$ cat src/rtl/fetch_sequencer_if.sv
// Bundle of the fetch sequencer's memory, decode and control signals.
// master = sequencer side, slave = memory/decode/execute side.
interface fetch_sequencer_if;
  // Handshakes: imem request transfers in a cycle with imem_req & imem_gnt; each
  // granted request returns exactly one imem_rvalid pulse, at least one cycle
  // later. The instruction transfers in a cycle with instr_valid & instr_ready;
  // instr_data/instr_pc are held stable while instr_valid is high.
  logic       imem_req;
  logic [7:0] imem_addr;
  logic       imem_gnt;
  logic       imem_rvalid;
  logic [7:0] imem_rdata;
  logic       instr_valid;
  logic [7:0] instr_data;
  logic [7:0] instr_pc;
  logic       instr_ready;
  logic       redirect;
  logic [7:0] redirect_pc;
  logic       halt;
  logic       halted;
  logic [7:0] pc;
  logic       push_ret;
  logic       pop_ret;
  logic       ras_err;
  logic [2:0] state;

  modport master (
    output imem_req, imem_addr, instr_valid, instr_data, instr_pc, halted, pc,
           ras_err, state,
    input  imem_gnt, imem_rvalid, imem_rdata, instr_ready, redirect,
           redirect_pc, halt, push_ret, pop_ret
  );

  modport slave (
    input  imem_req, imem_addr, instr_valid, instr_data, instr_pc, halted, pc,
           ras_err, state,
    output imem_gnt, imem_rvalid, imem_rdata, instr_ready, redirect,
           redirect_pc, halt, push_ret, pop_ret
  );
endinterface

$ cat src/rtl/fetch_sequencer.sv
// Instruction fetch sequencer: PC ownership, imem request/response, decode hand-off.
// Optional return-address stack enabled by defining FETCH_SEQ_RAS_EN.
module fetch_sequencer #(
  parameter logic [7:0] RESET_PC  = 8'h00,
  parameter int         RAS_DEPTH = 4
) (
  input logic               clk,
  input logic               reset,
  fetch_sequencer_if.master bus
);
  typedef enum logic [2:0] {
    S_FETCH = 3'd0,
    S_WAIT  = 3'd1,
    S_ISSUE = 3'd2,
    S_DRAIN = 3'd3,
    S_HALT  = 3'd4
  } state_t;

  state_t     r_state;
  logic [7:0] r_pc;
  logic [7:0] r_instr_data;
  logic [7:0] r_instr_pc;

  logic       w_halt_take;
  logic       w_accept;
  logic       w_redir;
  logic [7:0] w_target;

  // Halt wins over any redirect presented in the same handshake cycle.
  assign w_halt_take = (r_state == S_ISSUE) && bus.instr_ready && bus.halt;
  assign w_accept    = ((r_state == S_FETCH) || (r_state == S_WAIT) ||
                        (r_state == S_ISSUE)) && !w_halt_take;

`ifdef FETCH_SEQ_RAS_EN
  localparam int PW = (RAS_DEPTH > 1) ? $clog2(RAS_DEPTH) : 1;

  logic [7:0]  r_ras [RAS_DEPTH];
  logic [PW-1:0] r_top;
  logic [PW:0] r_cnt;
  logic        r_ras_err;
  logic [PW-1:0] w_top_m1;
  logic        w_push;
  logic        w_pop;
  logic        w_empty;
  logic        w_full;

  assign w_top_m1 = r_top - 1'b1;
  assign w_empty  = (r_cnt == '0);
  assign w_full   = (r_cnt == (PW+1)'(RAS_DEPTH));
  assign w_pop    = bus.pop_ret && w_accept;
  assign w_push   = bus.redirect && bus.push_ret && !bus.pop_ret && w_accept;
  assign w_redir  = bus.redirect || bus.pop_ret;
  assign w_target = bus.pop_ret ? (w_empty ? RESET_PC : r_ras[w_top_m1])
                                : bus.redirect_pc;
  assign bus.ras_err = r_ras_err;

  // Circular buffer: when full, the write slot is the oldest entry, so a push
  // overwrites it without any shifting.
  always_ff @(posedge clk or posedge reset) begin
    if (reset) begin
      for (int i = 0; i < RAS_DEPTH; i++) r_ras[i] <= 8'h00;
      r_top     <= '0;
      r_cnt     <= '0;
      r_ras_err <= 1'b0;
    end else if (w_pop) begin
      if (w_empty) begin
        r_ras_err <= 1'b1;
      end else begin
        r_top <= w_top_m1;
        r_cnt <= r_cnt - 1'b1;
      end
    end else if (w_push) begin
      r_ras[r_top] <= r_instr_pc + 8'h01;
      r_top        <= r_top + 1'b1;
      if (w_full) r_ras_err <= 1'b1;
      else        r_cnt     <= r_cnt + 1'b1;
    end
  end
`else
  logic w_unused_ras;
  assign w_unused_ras = bus.push_ret ^ bus.pop_ret;
  assign w_redir      = bus.redirect;
  assign w_target     = bus.redirect_pc;
  assign bus.ras_err  = 1'b0;
`endif

  always_ff @(posedge clk or posedge reset) begin
    if (reset) begin
      r_state      <= S_FETCH;
      r_pc         <= RESET_PC;
      r_instr_data <= 8'h00;
      r_instr_pc   <= 8'h00;
    end else begin
      case (r_state)
        S_FETCH: begin
          if (w_redir) begin
            r_pc    <= w_target;
            r_state <= bus.imem_gnt ? S_DRAIN : S_FETCH;
          end else if (bus.imem_gnt) begin
            r_state <= S_WAIT;
          end
        end
        S_WAIT: begin
          if (w_redir) begin
            r_pc    <= w_target;
            r_state <= bus.imem_rvalid ? S_FETCH : S_DRAIN;
          end else if (bus.imem_rvalid) begin
            r_instr_data <= bus.imem_rdata;
            r_instr_pc   <= r_pc;
            r_pc         <= r_pc + 8'h01;
            r_state      <= S_ISSUE;
          end
        end
        S_ISSUE: begin
          if (w_halt_take) begin
            r_state <= S_HALT;
          end else if (w_redir) begin
            r_pc    <= w_target;
            r_state <= S_FETCH;
          end else if (bus.instr_ready) begin
            r_state <= S_FETCH;
          end
        end
        S_DRAIN: begin
          if (bus.imem_rvalid) r_state <= S_FETCH;
        end
        S_HALT:  r_state <= S_HALT;
        default: r_state <= S_FETCH;
      endcase
    end
  end

  assign bus.imem_req    = (r_state == S_FETCH);
  assign bus.imem_addr   = r_pc;
  assign bus.instr_valid = (r_state == S_ISSUE);
  assign bus.instr_data  = r_instr_data;
  assign bus.instr_pc    = r_instr_pc;
  assign bus.halted      = (r_state == S_HALT);
  assign bus.pc          = r_pc;
  assign bus.state       = r_state;
endmodule

$ cat src/flat_wrapper.sv
// flat-port wrapper written by rule: the top's interface ports become plain ports
module fetch_sequencer_flat 
#(
  parameter logic [7:0] RESET_PC  = 8'h00,
  parameter int         RAS_DEPTH = 4
)
  (clk, reset, bus_imem_req, bus_imem_addr, bus_instr_valid, bus_instr_data, bus_instr_pc, bus_halted, bus_pc, bus_ras_err, bus_state, bus_imem_gnt, bus_imem_rvalid, bus_imem_rdata, bus_instr_ready, bus_redirect, bus_redirect_pc, bus_halt, bus_push_ret, bus_pop_ret);
  fetch_sequencer_if bus_i ();
  input logic clk;
  input logic reset;
  output wire logic [$bits(bus_i.imem_req)-1:0] bus_imem_req;
  output wire logic [$bits(bus_i.imem_addr)-1:0] bus_imem_addr;
  output wire logic [$bits(bus_i.instr_valid)-1:0] bus_instr_valid;
  output wire logic [$bits(bus_i.instr_data)-1:0] bus_instr_data;
  output wire logic [$bits(bus_i.instr_pc)-1:0] bus_instr_pc;
  output wire logic [$bits(bus_i.halted)-1:0] bus_halted;
  output wire logic [$bits(bus_i.pc)-1:0] bus_pc;
  output wire logic [$bits(bus_i.ras_err)-1:0] bus_ras_err;
  output wire logic [$bits(bus_i.state)-1:0] bus_state;
  input wire logic [$bits(bus_i.imem_gnt)-1:0] bus_imem_gnt;
  input wire logic [$bits(bus_i.imem_rvalid)-1:0] bus_imem_rvalid;
  input wire logic [$bits(bus_i.imem_rdata)-1:0] bus_imem_rdata;
  input wire logic [$bits(bus_i.instr_ready)-1:0] bus_instr_ready;
  input wire logic [$bits(bus_i.redirect)-1:0] bus_redirect;
  input wire logic [$bits(bus_i.redirect_pc)-1:0] bus_redirect_pc;
  input wire logic [$bits(bus_i.halt)-1:0] bus_halt;
  input wire logic [$bits(bus_i.push_ret)-1:0] bus_push_ret;
  input wire logic [$bits(bus_i.pop_ret)-1:0] bus_pop_ret;
  assign bus_imem_req = bus_i.imem_req;
  assign bus_imem_addr = bus_i.imem_addr;
  assign bus_instr_valid = bus_i.instr_valid;
  assign bus_instr_data = bus_i.instr_data;
  assign bus_instr_pc = bus_i.instr_pc;
  assign bus_halted = bus_i.halted;
  assign bus_pc = bus_i.pc;
  assign bus_ras_err = bus_i.ras_err;
  assign bus_state = bus_i.state;
  assign bus_i.imem_gnt = bus_imem_gnt;
  assign bus_i.imem_rvalid = bus_imem_rvalid;
  assign bus_i.imem_rdata = bus_imem_rdata;
  assign bus_i.instr_ready = bus_instr_ready;
  assign bus_i.redirect = bus_redirect;
  assign bus_i.redirect_pc = bus_redirect_pc;
  assign bus_i.halt = bus_halt;
  assign bus_i.push_ret = bus_push_ret;
  assign bus_i.pop_ret = bus_pop_ret;
  fetch_sequencer #(.RESET_PC(RESET_PC), .RAS_DEPTH(RAS_DEPTH)) u_core (.clk(clk), .reset(reset), .bus(bus_i));
endmodule
$ cat config.mk
export PLATFORM = asap7
export DESIGN_NAME = fetch_sequencer_flat
export DESIGN_NICKNAME = d
export VERILOG_FILES = /design/src/rtl/fetch_sequencer_if.sv /design/src/rtl/fetch_sequencer.sv /design/src/flat_wrapper.sv
export SDC_FILE = /design/constraint.sdc
export NUM_CORES = 1
export LEC_CHECK = 0
export BUFFER_PORTS_ARGS = -buffer_cell BUFx2_ASAP7_75t_R
export CORE_ASPECT_RATIO = 1.5
export CORE_MARGIN = 2
export CORE_UTILIZATION = 48
export CORNER = WC
export CTS_BUF_LIST = BUFx4_ASAP7_75t_R BUFx8_ASAP7_75t_R
export CTS_CLUSTER_DIAMETER = 15
export CTS_CLUSTER_SIZE = 28
export DETAILED_ROUTE_END_ITERATION = 10
export PLACE_DENSITY_LB_ADDON = 0.15
export SYNTH_ARGS = -nofsm -noshare
export SYNTH_HDL_FRONTEND = slang
export SYNTH_SLANG_ARGS = --single-unit
$ cat constraint.sdc
# times in ps, capacitances in fF
create_clock -name clk -period 332 [get_ports clk]
set_input_delay 66.4 -clock clk [delete_from_list [all_inputs] [get_ports clk]]
set_output_delay 66.4 -clock clk [all_outputs]
set_load 5 [all_outputs]
Yosys cells after proc, flatten, opt, wreduce, memory -nomap -nowiden
Index checks and enable logic that the tools add are counted.

Add/sub/neg operators: 1. Eq/ne operators: 9. Mux-type cells: 16. Bitwise logic cells: 1. Reduce and logical (&&, ||, !) cells: 7.

Operator list (number): $mux 8 (4); $mux 3 (8); $pmux 8 s3 (1); $pmux 3 s5 (1); $add 8x1->8 const B (1); $eq 3x2->1 const B (2); $reduce_and 3->1 (2); $mux 2 (2); $ne 2x2->1 const B (2); $ne 4x1->1 const B (1); $reduce_and 4->1 (1); $eq 3x1->1 const B (1); $eq 3x3->1 const B (1); $logic_not 3->1 (1); $ne 3x1->1 const B (1); $ne 3x3->1 const B (1); $reduce_bool 3->1 (1); $logic_and 1x1->1 (2); $not 1->1 (1).

Register bits after elaboration: 27. Bits of input ports: 25. Output and inout bits: 39.

Longest topological paths before layout
Word-level depth: 5. Depth in mapped cells: 7. Gate-level depth less buffers: 4.

Least setup slack after synthesis
OpenSTA, ideal clock, no wires.

Path kind: register -> register. Start: register u_core.r_state[2] (netlist: u_core.bus.state[2]). End: register u_core.r_state[2] (netlist: u_core.bus.state[2]). Library setup time: 34.7 ps. Data arrival time: 346.2 ps. Setup slack: -48.9 ps. Stages on the path, launching flop included: 5. Clock period less this slack: 380.9 ps. Path through: DFFASRHQNx1 > INVx1 > BUFx2 > AND3x1 > AO21x1.

Elaborated cells between the ends (all ways): 14. Classes of those cells: eq/ne (8); mux (2); reduce/logical (4).

RTL lines: start, declared (RTL line fetch_sequencer.sv:19) `state_t r_state;`; start signal, assigned (RTL line fetch_sequencer.sv:98) `r_state <= bus.imem_gnt ? S_DRAIN : S_FETCH;`; start signal, assigned (RTL line fetch_sequencer.sv:106) `r_state <= bus.imem_rvalid ? S_FETCH : S_DRAIN;`; $eq 3x3->1; net bus_halted (RTL line flat_wrapper.sv:16) `output wire logic [$bits(bus_i.halted)-1:0] bus_halted;`; $pmux 3 s5 (RTL line fetch_sequencer.sv:94) `case (r_state)`.

The timed path passes the listed nets, and every way through them passes these cells. A chain may end at the register's enable or synchronous reset.

Final worst setup path
Start: register u_core.r_state[0] (netlist: u_core.bus.state[0]). End: output port bus_imem_req.

Longest elaborated chain between the ends: 1.

RTL lines: $logic_not 3->1; end, declared (RTL line flat_wrapper.sv:11) `output wire logic [$bits(bus_i.imem_req)-1:0] bus_imem_req;`.

No other way between the ends.

==> flow_metrics.env <==
export IMPL_status="finished with violations"
export IMPL_violations="negative setup slack"
export IMPL_grt_overflow_total=0
export IMPL_clock_latency_ps=79
export IMPL_synth_area_per_cell_um2=0.132
export IMPL_critPathKind="flip-flop to output port"
export IMPL_hpwlAfterDp_um=466
export IMPL_grt_pass1_wl_mm=1.08
export IMPL_drtIter0Drc=49
export IMPL_nets=348
export IMPL_layout_cells_non_filler=384
export IMPL_slew_headroom_pct=43.1
export IMPL_r2r_cells=6
export IMPL_seq_area_frac_synth_pct=42.7
export IMPL_portBuffers=60
export IMPL_critPathLaunch="u_core.bus.state[0]"
export IMPL_finalMaxSlewViolations=0
export IMPL_crit_arrival_ps=332
export IMPL_fin_util_pct=86.4
export IMPL_routed_wl_um=724
export IMPL_critical_path_endpoint="bus_imem_req"
export IMPL_tightest_slew_ps=182
export IMPL_layout_common_cells="67 x BUFx2, 29 x BUFx6f, 27 x BUFx3, 27 x DFFASRHQNx1, 27 x TIEHIx1"
export IMPL_root_buffer="BUFx4"
export IMPL_cts_tree="done"
export IMPL_clk_path_buf_depth=2
export IMPL_dpl_cell_count=340
export IMPL_vias=2239
export IMPL_timing_rr_end="u_core.bus.instr_data[1]"
export IMPL_hold_path_class="primary input to flip-flop"
export IMPL_cp_max_fo=5
export IMPL_io_pins=64
export IMPL_die_width_um=9.77
export IMPL_critPathLaunchType="flip-flop"
export IMPL_dpl_cell_area_um2=32.3
export IMPL_ant_nets=0
export IMPL_dieArea_um2=124
export IMPL_r2r_start="u_core.bus.state[0]"
export IMPL_leakagePower_nw=501
export IMPL_worst_slack_ps=-66.4
export IMPL_max_freq_ghz=2.51
export IMPL_period_share_pct=120
export IMPL_postSynthCellCount=181
export IMPL_grt_max_degree=28
export IMPL_cts_max_level=1
export IMPL_synth_seq_cells=27
export IMPL_grt_pass1_vias=2135
export IMPL_synth_top_flop_cell="DFFASRHQNx1"
export IMPL_area_growth_syn_to_layout_pct=71.2
export IMPL_viasPerCell=5.83
export IMPL_finalSetupViolCount=44
export IMPL_synthArstFlopShare_pct=100
export IMPL_irDropWorstVdd_v=0.0107
export IMPL_syn_cell_area_um2=24.0
export IMPL_clock_sinks=27
export IMPL_numCtsBuffers=3
export IMPL_design_area_um2=41.0
export IMPL_final_common_cell="BUFx2"
export IMPL_yosysUniqueCellTypes=31
export IMPL_drc=0
export IMPL_drtPass1Iterations=3
export IMPL_die_y_um=12.7
export IMPL_powerDensity_nw_per_um2=18500
export IMPL_start_util_pct=50.5
export IMPL_dpl_worst_slack_ps=-17.1
export IMPL_finalHoldViolations=0
export IMPL_ys_warn_count=1
export IMPL_total_power_mw=0.760
export IMPL_drive_gt1_share_pct=61.8
export IMPL_num_antenna_cells=0
export IMPL_wire_per_inst_um=1.89
export IMPL_clock_skew_ps=5.00
export IMPL_finalCriticalPeriod_ps=398
export IMPL_fp_row_count=31
export IMPL_cap_violations=0
export IMPL_grt_total_usage_pct=6.62
export IMPL_ctsHoldBuffers=0
export IMPL_required_ps=266
export IMPL_place_congestion=0.567
export IMPL_endpoint_kind="output port"
export IMPL_rsz0062_at_grt="yes"
export IMPL_clk_pin_slew_worst_paths_ps=42
export IMPL_regToRegSetupSlack_ps=-57
export IMPL_hold_path_startpoint="bus_imem_rdata[0]"
export IMPL_core_um2=47.5
## worst max-delay path: stages (launching register included)
cell and delay [ps]:
DFFASRHQNx1 104, BUFx6f 41, BUFx6f 26, AND3x1 41, BUFx3 39
## stage by stage
stage               hold slack (ps)  TNS [ps]
global placement                102      -298
global route                   12.4     -1955
finish                         15.0     -1710
floorplan                      77.1      -498
detailed placement              103      -315
CTS                            14.9     -1373
## cell usage after synthesis (2+ instances only)
library cell  number  area, um2
AND2x2             2      0.175
AND3x1             8      0.700
AND4x1             4      0.408
AO21x1             8      0.700
AO22x1             6      0.787
AO32x1             4      0.467
AOI21x1            2      0.233
BUFx2             13      0.948
BUFx3              4      0.350
BUFx4f             2      0.233
BUFx6f             3      0.437
DFFASRHQNx1       27       10.2
INVx1             28       1.22
NAND2x1           21       1.84
NOR2x1             3      0.262
OA211x2            4      0.467
OA21x2            17       1.74
OR3x1              3      0.262
OR4x1              9      0.919
OR5x1              2      0.233
## power by group
part           switching, mW  total [mW]  internal, mW
Sequential            0.0300       0.160         0.130
Combinational          0.268       0.562         0.293
Clock                 0.0221      0.0391        0.0170
## per-layer routing
layer | vias to the layer above | wire length, um | track usage [%]
M7 | - | 0 | 0
M6 | 0 | 0 | 0
M5 | 0 | 35 | 2.24
M4 | 42 | 78 | 2.97
M3 | 165 | 393 | 14.9
M2 | 1177 | 217 | 11.8
M1 | 855 | - | -
## cell type report
type | instances | area (um2)
tie cells | 28 | 1.22
inverters | 30 | 1.72
well taps | 62 | 1.81
multi-input cells | 100 | 11.8
repair buffers | 133 | 13.8
clock buffers | 4 | 0.408
fillers | 188 | 6.44
flip-flops and latches | 27 | 10.2
## worst min path at each step
stage                                     endpoint  depth (start not counted)
after floorplan                u_core.bus.state[2]                          1
after global placement    u_core.bus.instr_data[7]                          2
after detailed placement    u_core.bus.instr_pc[0]                          2
after CTS                 u_core.bus.instr_data[0]                          2
after global routing      u_core.bus.instr_data[1]                          2
final                     u_core.bus.instr_data[0]                          2
## kinds of logic (layout without fill, tap and decap cells)
logic type	count (synthesis)	in the layout	synth area share (%)
AO/OA/AOI/OAI	45	45	21.2
buffers and inverters	52	167	14.1
flip-flops	27	27	42.7
other	2	28	0.365
AND/OR/NAND/NOR	55	55	21.5
## state kept, by name, indices dropped and copies added, names as in the netlist
register	cells
u_core.bus.imem_addr	8
u_core.bus.instr_data	8
u_core.bus.instr_pc	8
u_core.bus.state	3
## what timing repair did
item	4_1_cts	5_1_grt
setup buffers	20	17
hold endpoints to repair	0	0
pin swaps	22	16
cloned	3	0
gates resized for setup	134	21
setup endpoints to repair	46	53
Power figures use the tool's default switching activity.
